### src/rtl/cordic_iter_ctrl.sv
// cordic_iter_ctrl: sequencing FSM for the floating-point CORDIC datapath.
// Drives the per-iteration shift amount, latches the rotation direction,
// launches the shared FP add/sub stage and strobes the x/y/z register writes.
// No arithmetic lives here: only control, the iteration count and handshakes.
//
// Build option: define CORDIC_GAIN_COMP_EN to add the SCALE/SWAIT gain
// compensation phase (mul_start/mul_done). When it is undefined, mul_start is
// tied low and mul_done is ignored; the port list is the same in both builds.
module cordic_iter_ctrl #(
    parameter int I = 8
) (
    input  logic                 clk,
    input  logic                 rst_n,
    input  logic                 start,
    input  logic                 z_sign,
    input  logic                 add_done,
    input  logic                 mul_done,
    output logic                 busy,
    output logic                 load,
    output logic                 add_start,
    output logic [$clog2(I)-1:0] shift_amt,
    output logic                 dir,
    output logic                 upd,
    output logic                 mul_start,
    output logic                 done
);

    localparam int CW = $clog2(I);
    localparam logic [CW-1:0] ITER_LAST = CW'(I - 1);

    localparam logic [2:0] S_IDLE   = 3'd0;
    localparam logic [2:0] S_LOAD   = 3'd1;
    localparam logic [2:0] S_ISSUE  = 3'd2;
    localparam logic [2:0] S_WAIT   = 3'd3;
    localparam logic [2:0] S_UPDATE = 3'd4;
`ifdef CORDIC_GAIN_COMP_EN
    localparam logic [2:0] S_SCALE  = 3'd5;
    localparam logic [2:0] S_SWAIT  = 3'd6;
`endif
    localparam logic [2:0] S_DONE   = 3'd7;

    // A single-stage count wraps nothing below two iterations; refuse to build.
    if (I < 2) begin : g_bad_iter_count
        $error("cordic_iter_ctrl: I must be at least 2");
    end

    logic [2:0]    state;
    logic [2:0]    state_nxt;
    logic [CW-1:0] iter;
    logic [CW-1:0] iter_nxt;
    logic          last_iter;

    assign last_iter = (iter == ITER_LAST);

    // Next-state decode; every wait state holds until its handshake arrives.
    always_comb begin
        state_nxt = state;
        case (state)
            S_IDLE: begin
                if (start) begin
                    state_nxt = S_LOAD;
                end
            end
            S_LOAD: begin
                state_nxt = S_ISSUE;
            end
            S_ISSUE: begin
                state_nxt = S_WAIT;
            end
            S_WAIT: begin
                if (add_done) begin
                    state_nxt = S_UPDATE;
                end
            end
            S_UPDATE: begin
                if (last_iter) begin
`ifdef CORDIC_GAIN_COMP_EN
                    state_nxt = S_SCALE;
`else
                    state_nxt = S_DONE;
`endif
                end else begin
                    state_nxt = S_ISSUE;
                end
            end
`ifdef CORDIC_GAIN_COMP_EN
            S_SCALE: begin
                state_nxt = S_SWAIT;
            end
            S_SWAIT: begin
                if (mul_done) begin
                    state_nxt = S_DONE;
                end
            end
`endif
            S_DONE: begin
                state_nxt = S_IDLE;
            end
            default: begin
                state_nxt = S_IDLE;
            end
        endcase
    end

    // Iteration index: cleared on LOAD and on return to IDLE, bumped only when
    // leaving a non-final UPDATE so it can never wrap past I-1.
    always_comb begin
        iter_nxt = iter;
        if ((state_nxt == S_LOAD) || (state_nxt == S_IDLE)) begin
            iter_nxt = '0;
        end else if ((state == S_UPDATE) && !last_iter) begin
            iter_nxt = iter + CW'(1);
        end
    end

    // State and iteration registers.
    always_ff @(posedge clk) begin
        if (!rst_n) begin
            state <= S_IDLE;
            iter  <= '0;
        end else begin
            state <= state_nxt;
            iter  <= iter_nxt;
        end
    end

    // Registered strobes decoded from the upcoming state so each pulse lines
    // up exactly with the cycle the FSM spends in the matching state.
    always_ff @(posedge clk) begin
        if (!rst_n) begin
            busy      <= 1'b0;
            load      <= 1'b0;
            add_start <= 1'b0;
            upd       <= 1'b0;
            done      <= 1'b0;
        end else begin
            busy      <= (state_nxt != S_IDLE);
            load      <= (state_nxt == S_LOAD);
            add_start <= (state_nxt == S_ISSUE);
            upd       <= (state_nxt == S_UPDATE);
            done      <= (state_nxt == S_DONE);
        end
    end

    // Direction is captured from the residual-angle sign while in ISSUE, then
    // held untouched through WAIT and UPDATE of that iteration.
    always_ff @(posedge clk) begin
        if (!rst_n) begin
            dir <= 1'b0;
        end else if (state == S_ISSUE) begin
            dir <= ~z_sign;
        end
    end

    // The shifter amount is the iteration register itself.
    assign shift_amt = iter;

`ifdef CORDIC_GAIN_COMP_EN
    // Gain-compensation launch pulse for the one cycle spent in SCALE.
    always_ff @(posedge clk) begin
        if (!rst_n) begin
            mul_start <= 1'b0;
        end else begin
            mul_start <= (state_nxt == S_SCALE);
        end
    end
`else
    logic unused_mul_done;

    assign mul_start       = 1'b0;
    assign unused_mul_done = mul_done;
`endif

endmodule

### config.mk
export PLATFORM = ihp-sg13g2
export DESIGN_NAME = cordic_iter_ctrl
export DESIGN_NICKNAME = d
export VERILOG_FILES = /design/src/rtl/cordic_iter_ctrl.sv
export SDC_FILE = /design/constraint.sdc
export NUM_CORES = 1
export LEC_CHECK = 0
export ABC_CLOCK_PERIOD_IN_PS = 1050
export BUFFER_PORTS_ARGS = -buffer_cell sg13g2_buf_2
export CORE_AREA = 18 18 81 84
export DETAILED_ROUTE_END_ITERATION = 16
export DIE_AREA = 0 0 99 102
export GPL_ROUTABILITY_DRIVEN = 0
export PLACE_DENSITY = 0.56
export SYNTH_ARGS = -nofsm -noshare
export SYNTH_HDL_FRONTEND = slang
export SYNTH_SLANG_ARGS = --single-unit
### constraint.sdc
create_clock -name clk -period 1.05 [get_ports clk]
set_clock_uncertainty 0.05 [all_clocks]
set_input_delay 0.105 -clock clk [delete_from_list [all_inputs] [get_ports clk]]
set_output_delay 0.105 -clock clk [all_outputs]
set_load 0.02 [all_outputs]
==> results.yml, run 1 <==
timing:
  setup_tns_ns: 0
  slew_violations: 0
  setup_viol: 0
  drv_fanout: 0
  period_needed_ns: 0.955
  grt_setup_unrepaired: "no"
  worst_slack_ns: 0.0949
  hold_viol_final: 0
  timing.hold.ws_ns: 0.0413
  max_slew_margin_pct: 89.9
  worst_pin_slew_ns: 0.254
  max_freq_mhz: 1050
  fin_crit_sh_pct: 91.0
yosys:
  synth.most_common_cell: "dfrbpq_1"
  synth_common_cells: "dfrbpq_1, nor2_1, a21oi_1, o21ai_1"
  yosysWarnings: 1
  synth_cells: 58
  syn_area_um2: 1010
  synthDominantCellAreaShare_pct: 58.5
  yosysSeqAreaShare_pct: 58.5
  syn_avg_cell_area_um2: 17.3
  ys_seq_elements: 12
  synthDistinctLibCells: 21
  yosysTopAreaCell: "dfrbpq_1"
  synth_area_leaders: "dfrbpq_1, nor2_1, a21oi_1"
  synth_top_flop_cell: "dfrbpq_1"
die:
  initial_utilization_pct: 25.1
  num_tap_cells: 0
  die-area_um2: 10100
  die_h_um: 102
  core.rowCount: 17
  ios: 16
  core_area_um2: 4010
  fp.dieW_um: 99
cts:
  clock_path_buffers: 2
  root_buffer: "buf_2"
  htreeDepth: 1
  clock_latency_ns: 0.16
  cts_tree: "done"
  clock_sinks: 12
  cts_buffers: 3
  cts_resized: 0
  cts_hold_buf: 0
  cts_setup_buffers: 0
  clk_pin_slew_worst_paths_ns: 0.07
setup_path:
  endpoint_kind: "flop"
  cp.arrival_ns: 0.94
  cp_top_family: "simple AND/OR/NAND/NOR gates"
  path_cells: "nor2_2 > nand4_1 > a21oi_1"
  slowest_stage: "nand4_1"
  cp.required_ns: 1.04
  worst-setup-path-type: "flop to flop"
  critPathMaxFanout: 7
  critPathLaunchType: "flop"
  slowest_delay_ns: 0.27
  path_buf_inv: 0
grt:
  grt_max_degree: 9
  grt_pass1_wl_um: 2490
  grt_pass1_vias: 428
  track_usage_pct: 2.40
  antenna_found_initial: 0
  gr-total-overflow: 0
hold_path:
  hp-class: "input port to flop"
placed_design:
  placed_cells: 81
  dp_worst_setup_slack_ns: 0.111
  placed_area_um2: 1180
  dpl.hpwl_um: 1290
  portBuffers: 13
final_layout:
  drive_gt1_share_pct: 21.4
  synthToLayoutAreaGrowth_pct: 20.0
  final_area_um2: 1210
  diodes: 0
  fin_util_pct: 30.1
  final_nets: 92
  instances_no_fill: 84
drt:
  wirelength_um: 1590
  dr.pass1.iters: 4
  drtIter0Drc: 54
  via_count: 441
  drc: 0
  ant_nets: 0
  routed_via_density: 5.25
  post_drt_wl_per_cell_um: 19.0
pwr:
  powerDensity_nw_per_um2: 716
  vdd_ir_drop_max_mv: 2.34
  power_leakage_nw: 177
  power_uw: 864
run_status:
  outcome: "completed"
job:
  maxCapViolCount: 0
[layout make-up]
class | count | area (um^2)
Inverter | 3 | 16.3
Fill cell | 274 | 2800
Sequential cell | 12 | 588
Tie cell | 13 | 94.3
Timing Repair Buffer | 14 | 125
Multi-Input combinational cell | 39 | 356
Clock buffer | 3 | 27.2
[layer usage]
layer   wire (um)  track usage [%]
Metal2        900             6.49
Metal3        624             3.42
Metal4         68                0
Metal5          0                0
[power by group]
group	internal (mW)	switching, mW
Combinational	0.0274	0.0455
Sequential	0.638	0.00863
Clock	0.0572	0.0871
[worst min-delay path, delay by kind of cell]
| kind | cells | cell delay (ns) |
|---|---|---|
| buf+inv | 1 | 0.06 |
| simple gates | 2 | 0.06 |
[cells by family after synthesis]
group	Yosys count	synth area share [%]
AOI/OAI and AO/OA	13	12.3
buffers and inverters	5	4.69
other	2	1.44
and+or+nand+nor	25	21.7
xor gates and xnor gates	1	1.44
DFF	12	58.5
[flip-flops by register name (all words and copies together) (netlist names)]
signal and count:
shift_amt 3, state 3, add_start 1, busy 1, dir 1, done 1
load 1, upd 1
[cells in the final DEF (no fill, tap or decap)]
| master | n |
|---|---|
| nand2b_1 | 1 |
| nand4_1 | 1 |
| tiehi | 12 |
| xor2_1 | 1 |
| inv_1 | 3 |
| tielo | 1 |
| nand3_1 | 2 |
| nand2_1 | 2 |
| or3_2 | 1 |
| buf_2 | 16 |
| nor3_1 | 2 |
| nor2b_1 | 3 |
| nor2_2 | 1 |
| a22oi_1 | 3 |
| a21oi_1 | 6 |
| and2_1 | 3 |
| o21ai_1 | 4 |
| buf_1 | 1 |
| dfrbpq_1 | 12 |
| nor2_1 | 8 |
| or2_1 | 1 |
[final timing paths]
path	startpoint	end	slack, ns	cells past startpoint
max	state[0]	state[0]	0.09	3
min	start	load	0.04	3
max reg2reg	state[0]	state[0]	0.09	3
min reg2reg	dir	dir	0.27	2
Note: power is estimated with default switching activity, not from simulation.
==> inputs of run 2 (changes only) <==
--- a/config.mk
+++ b/config.mk
@@ -11,7 +11,9 @@
 export DETAILED_ROUTE_END_ITERATION = 16
 export DIE_AREA = 0 0 99 102
 export GPL_ROUTABILITY_DRIVEN = 0
+export HOLD_SLACK_MARGIN = 0.1
 export PLACE_DENSITY = 0.56
+export SKIP_CTS_REPAIR_TIMING = 1
 export SYNTH_ARGS = -nofsm -noshare
 export SYNTH_HDL_FRONTEND = slang
 export SYNTH_SLANG_ARGS = --single-unit
==> run 2 against run 1 <==
Against the previous run: maximum frequency increased by 0.46%; flip-flop and latch count unchanged; core utilization increased by 1.2 points; worst hold slack improved by 0.062 ns; global-route usage unchanged; count of clock-buffer cells in the layout unchanged; first-iteration DRC count increased by 15%; largest cell class unchanged; via count increased by 2.3%; critical endpoint unchanged; sequential power about the same; sequential share of layout area decreased by 1.9 points.
==> results.yml, run 2 (synthesized netlist as in run 1, its figures left out) <==
setup_path:
  ff2ff_setup_slack_ns: 0.1
  path_buf_inv: 0
  critPathMaxFanout: 7
  cp_top_family: "simple AND/OR/NAND/NOR gates"
  timing.rr.end: "state[0]"
  critPathLaunchType: "flop"
  endpoint_kind: "flop"
  cp.arrival_ns: 0.94
  slowest_delay_ns: 0.27
  r2r-start: "state[0]"
  slowest_stage: "nand4_1"
  path_cells: "nor2_2 > nand4_1 > a21oi_1"
  worst-setup-path-type: "flop to flop"
  cp.required_ns: 1.04
  rr_worst_depth: 3
pwr:
  pwr-share-seq_pct: 74.3
  vdd_ir_drop_max_mv: 2.34
  switchingPower_uw: 141
  power_frac_comb_pct: 9.1
  powerDensity_nw_per_um2: 693
  p_clk_share_pct: 16.5
  power_leakage_nw: 175
  p_sw_share_pct: 16.2
  p_int_uw: 729
placed_design:
  portBuffers: 13
  dp_worst_setup_slack_ns: 0.111
  dpl.hpwl_um: 1290
final_layout:
  final_common_cell: "buf_2"
  mostFrequentLayoutCells: "buf_2, dfrbpq_1, tiehi"
  drive_gt1_share_pct: 20.7
  fillers: 271
  fin_util_pct: 31.3
  synthToLayoutAreaGrowth_pct: 24.9
  final_nets: 95
  diodes: 0
drt:
  drc: 0
  post_drt_wl_per_cell_um: 18.4
  dr.pass1.iters: 4
  via_count: 451
  wirelength_um: 1600
  routed_via_density: 5.18
  drtIter0Drc: 62
  ant_nets: 0
die:
  ios: 16
  die_h_um: 102
  die-area_um2: 10100
  core_area_um2: 4010
  fp.dieW_um: 99
  initial_utilization_pct: 25.1
  num_tap_cells: 0
  core.rowCount: 17
grt:
  grt_max_degree: 9
  grt_pass1_vias: 428
  grt_pass1_wl_um: 2490
  track_usage_pct: 2.40
  antenna_found_initial: 0
  gr-total-overflow: 0
timing:
  worst_pin_slew_ns: 0.255
  grt_setup_unrepaired: "no"
  worst_slack_ns: 0.0993
  max_freq_mhz: 1050
  slew_violations: 0
  max_slew_margin_pct: 89.8
  fin_crit_sh_pct: 90.5
  period_needed_ns: 0.951
  hold_viol_final: 0
  setup_viol: 0
  setup_tns_ns: 0
  drv_fanout: 0
cts:
  root_buffer: "buf_2"
  clock_latency_ns: 0.16
  clock_path_buffers: 2
  clk_pin_slew_worst_paths_ns: 0.06
  htreeDepth: 1
  cts_buffers: 3
  cts_tree: "done"
  clock_sinks: 12
hold_path:
  worstHoldStart: "z_sign"
  holdPathStages: 3
  hp-class: "input port to flop"
  hold_end: "dir"
job:
  maxCapViolCount: 0
run_status:
  outcome: "completed"
==> run 2: per-layer routing <==
metal   up-vias  wire length (um)  track usage [%]
Metal2      191               897             6.49
Metal3       13               641             3.42
Metal5        -                 0                0
Metal1      247                 -                -
Metal4        0                60                0
==> run 2: worst max path at each step <==
stage	start	end	slack (ns)	cells after the start
after global routing	state[0]	state[0]	0.002	3
after detailed placement	state[0]	state[0]	0.11	3
after global placement	state[0]	state[0]	0.13	3
after floorplan	shift_amt[1]	add_start	0.23	4
final	state[0]	state[0]	0.1	3
after CTS	state[2]	state[0]	0.08	3
==> run 2: per-stage QoR <==
stage	hold WS, ns	area [um^2]	instances	power (mW)
after floorplan	0.140	1090	69	0.708
after global placement	0.221	1180	81	0.730
after detailed placement	0.220	1180	81	0.731
after CTS	0.0332	1210	84	0.872
after global routing	0.107	1260	87	0.901
final	0.103	1260	87	0.870
==> run 2: final cells by class <==
type / instances / area, um^2 / share of cell area, %
Multi-Input combinational cell: 39 / 356 / 28.3
Inverter: 3 / 16.3 / 1.30
Tie cell: 13 / 94.3 / 7.51
Timing Repair Buffer: 17 / 174 / 13.9
Sequential cell: 12 / 588 / 46.8
Clock buffer: 3 / 27.2 / 2.17
==> run 2: power groups by stage <==
stage	Clock, mW	Sequential, mW	Combinational [mW]
final	0.144	0.647	0.0796
after detailed placement	0	0.659	0.0726
after global routing	0.165	0.647	0.0892
after floorplan	0	0.665	0.0429
after global placement	0	0.658	0.0716
after CTS	0.153	0.646	0.0727
==> run 2: worst reg2reg max path, stage by stage (launching register included) <==
cell and delay [ns]:
dfrbpq_1 0.25, nor2_2 0.14, nand4_1 0.27, a21oi_1 0.11
==> inputs of run 3 (changes only) <==
--- a/config.mk
+++ b/config.mk
@@ -8,11 +8,11 @@
 export ABC_CLOCK_PERIOD_IN_PS = 1050
 export BUFFER_PORTS_ARGS = -buffer_cell sg13g2_buf_2
 export CORE_AREA = 18 18 81 84
+export CTS_CLUSTER_SIZE = 5
 export DETAILED_ROUTE_END_ITERATION = 16
 export DIE_AREA = 0 0 99 102
 export GPL_ROUTABILITY_DRIVEN = 0
 export HOLD_SLACK_MARGIN = 0.1
-export PLACE_DENSITY = 0.56
 export SKIP_CTS_REPAIR_TIMING = 1
 export SYNTH_ARGS = -nofsm -noshare
 export SYNTH_HDL_FRONTEND = slang
==> run 3 against run 2 <==
Against the previous run: critical path type is now input port to flop; combinational power up 2.8%; clock power up 3%; flip-flop and latch count unchanged; maximum frequency up 1.9%; sequential share of layout area down 0.67 points; worst setup slack better by 0.017 ns; die area unchanged; largest power group unchanged; final cell count up 1.1%; register-to-register slack better by 0.04 ns; highest routed layer unchanged; core utilization up 0.45 points; total power up 0.79%.
==> results.yml, run 3 (synthesized netlist as in run 1, its figures left out) <==
cts:
  clk_pin_slew_worst_paths_ns: 0.06
  htreeDepth: 1
  clock_latency_ns: 0.17
  clock_path_buffers: 2
  clock_sinks: 12
  root_buffer: "buf_2"
  cts_buffers: 3
  cts_tree: "done"
die:
  die-area_um2: 10100
  fp.dieW_um: 99
  die_h_um: 102
  initial_utilization_pct: 25.1
  core_area_um2: 4010
  ios: 16
  num_tap_cells: 0
  core.rowCount: 17
final_layout:
  final_common_cell: "buf_2"
  mostFrequentLayoutCells: "buf_2, dfrbpq_1, tiehi"
  synthToLayoutAreaGrowth_pct: 26.7
  drive_gt1_share_pct: 21.6
  diodes: 0
  fin_util_pct: 31.8
  final_nets: 96
timing:
  timing.hold.ws_ns: 0.282
  hold_viol_final: 0
  setup_viol: 0
  max_slew_margin_pct: 91.5
  setup_tns_ns: 0
  grt_setup_unrepaired: "no"
  fin_crit_sh_pct: 88.9
  worst_slack_ns: 0.117
  drv_fanout: 0
  slew_violations: 0
  period_needed_ns: 0.933
  max_freq_mhz: 1070
  worst_pin_slew_ns: 0.214
setup_path:
  critPathLaunchType: "input port"
  cp.required_ns: 1.04
  startpoint: "add_done"
  critPathMaxFanout: 3
  rr_worst_depth: 3
  ff2ff_setup_slack_ns: 0.14
  cp.arrival_ns: 0.93
  timing.rr.end: "state[0]"
  r2r-start: "state[0]"
  endpoint_kind: "flop"
  crit_end: "add_start"
  worst-setup-path-type: "input port to flop"
drt:
  drc: 0
  dr.pass1.iters: 4
  wirelength_um: 1600
  ant_nets: 0
  via_count: 446
  post_drt_wl_per_cell_um: 18.2
  routed_via_density: 5.07
  drtIter0Drc: 37
grt:
  grt_pass1_wl_um: 2400
  track_usage_pct: 2.37
  antenna_found_initial: 0
  grt_pass1_vias: 403
  gr-total-overflow: 0
  grt_max_degree: 9
placed_design:
  portBuffers: 13
  dp_worst_setup_slack_ns: 0.155
  dpl.hpwl_um: 1220
pwr:
  power_leakage_nw: 174
  vdd_ir_drop_max_mv: 2.47
  powerDensity_nw_per_um2: 689
run_status:
  outcome: "completed"
hold_path:
  hp-class: "flop to flop"
job:
  maxCapViolCount: 0
==> run 3: power breakdown <==
group	internal [mW]	switching [mW]
Combinational	0.0354	0.0464
Sequential	0.639	0.00872
Clock	0.0572	0.0908
==> run 3: worst min path at each step <==
stage / from / to / slack (ns) / depth (start not counted)
4_1_cts: start / load / 0.03 / 3
5_1_grt: dir / dir / 0.31 / 2
3_3_place_gp: start / load / 0.22 / 3
3_5_place_dp: start / load / 0.22 / 3
6_report: dir / dir / 0.28 / 2
2_1_floorplan: start / load / 0.14 / 2
==> run 3: metrics by stage <==
stage	total power [mW]	std cells	instance area [um^2]
floorplan	0.708	69	1090
finish	0.877	88	1270
global placement	0.729	81	1180
global route	0.912	88	1270
CTS	0.874	84	1210
detailed placement	0.731	81	1180
==> run 3: final cells by class <==
class                   instances  area (um^2)
clock buffers                   3         27.2
fillers                       278         2740
inverters                       3         16.3
multi-input cells              39          356
flip-flops and latches         12          588
tie cells                      13         94.3
repair buffers                 18          192
==> run 3: layer usage <==
metal   track usage [%]  wire (um)  up-vias
Metal1                -          -      252
Metal2             7.33       1000      190
Metal3             2.64        549        4
Metal4                0         45        0
Metal5                0          0        -
==> run 3: worst max-delay path: stages <==
cell and delay (ns):
dlygate4sd3_1 0.34, buf_2 0.07, nand2_1 0.08, a22oi_1 0.16, nand2_1 0.08, nor3_1 0.08
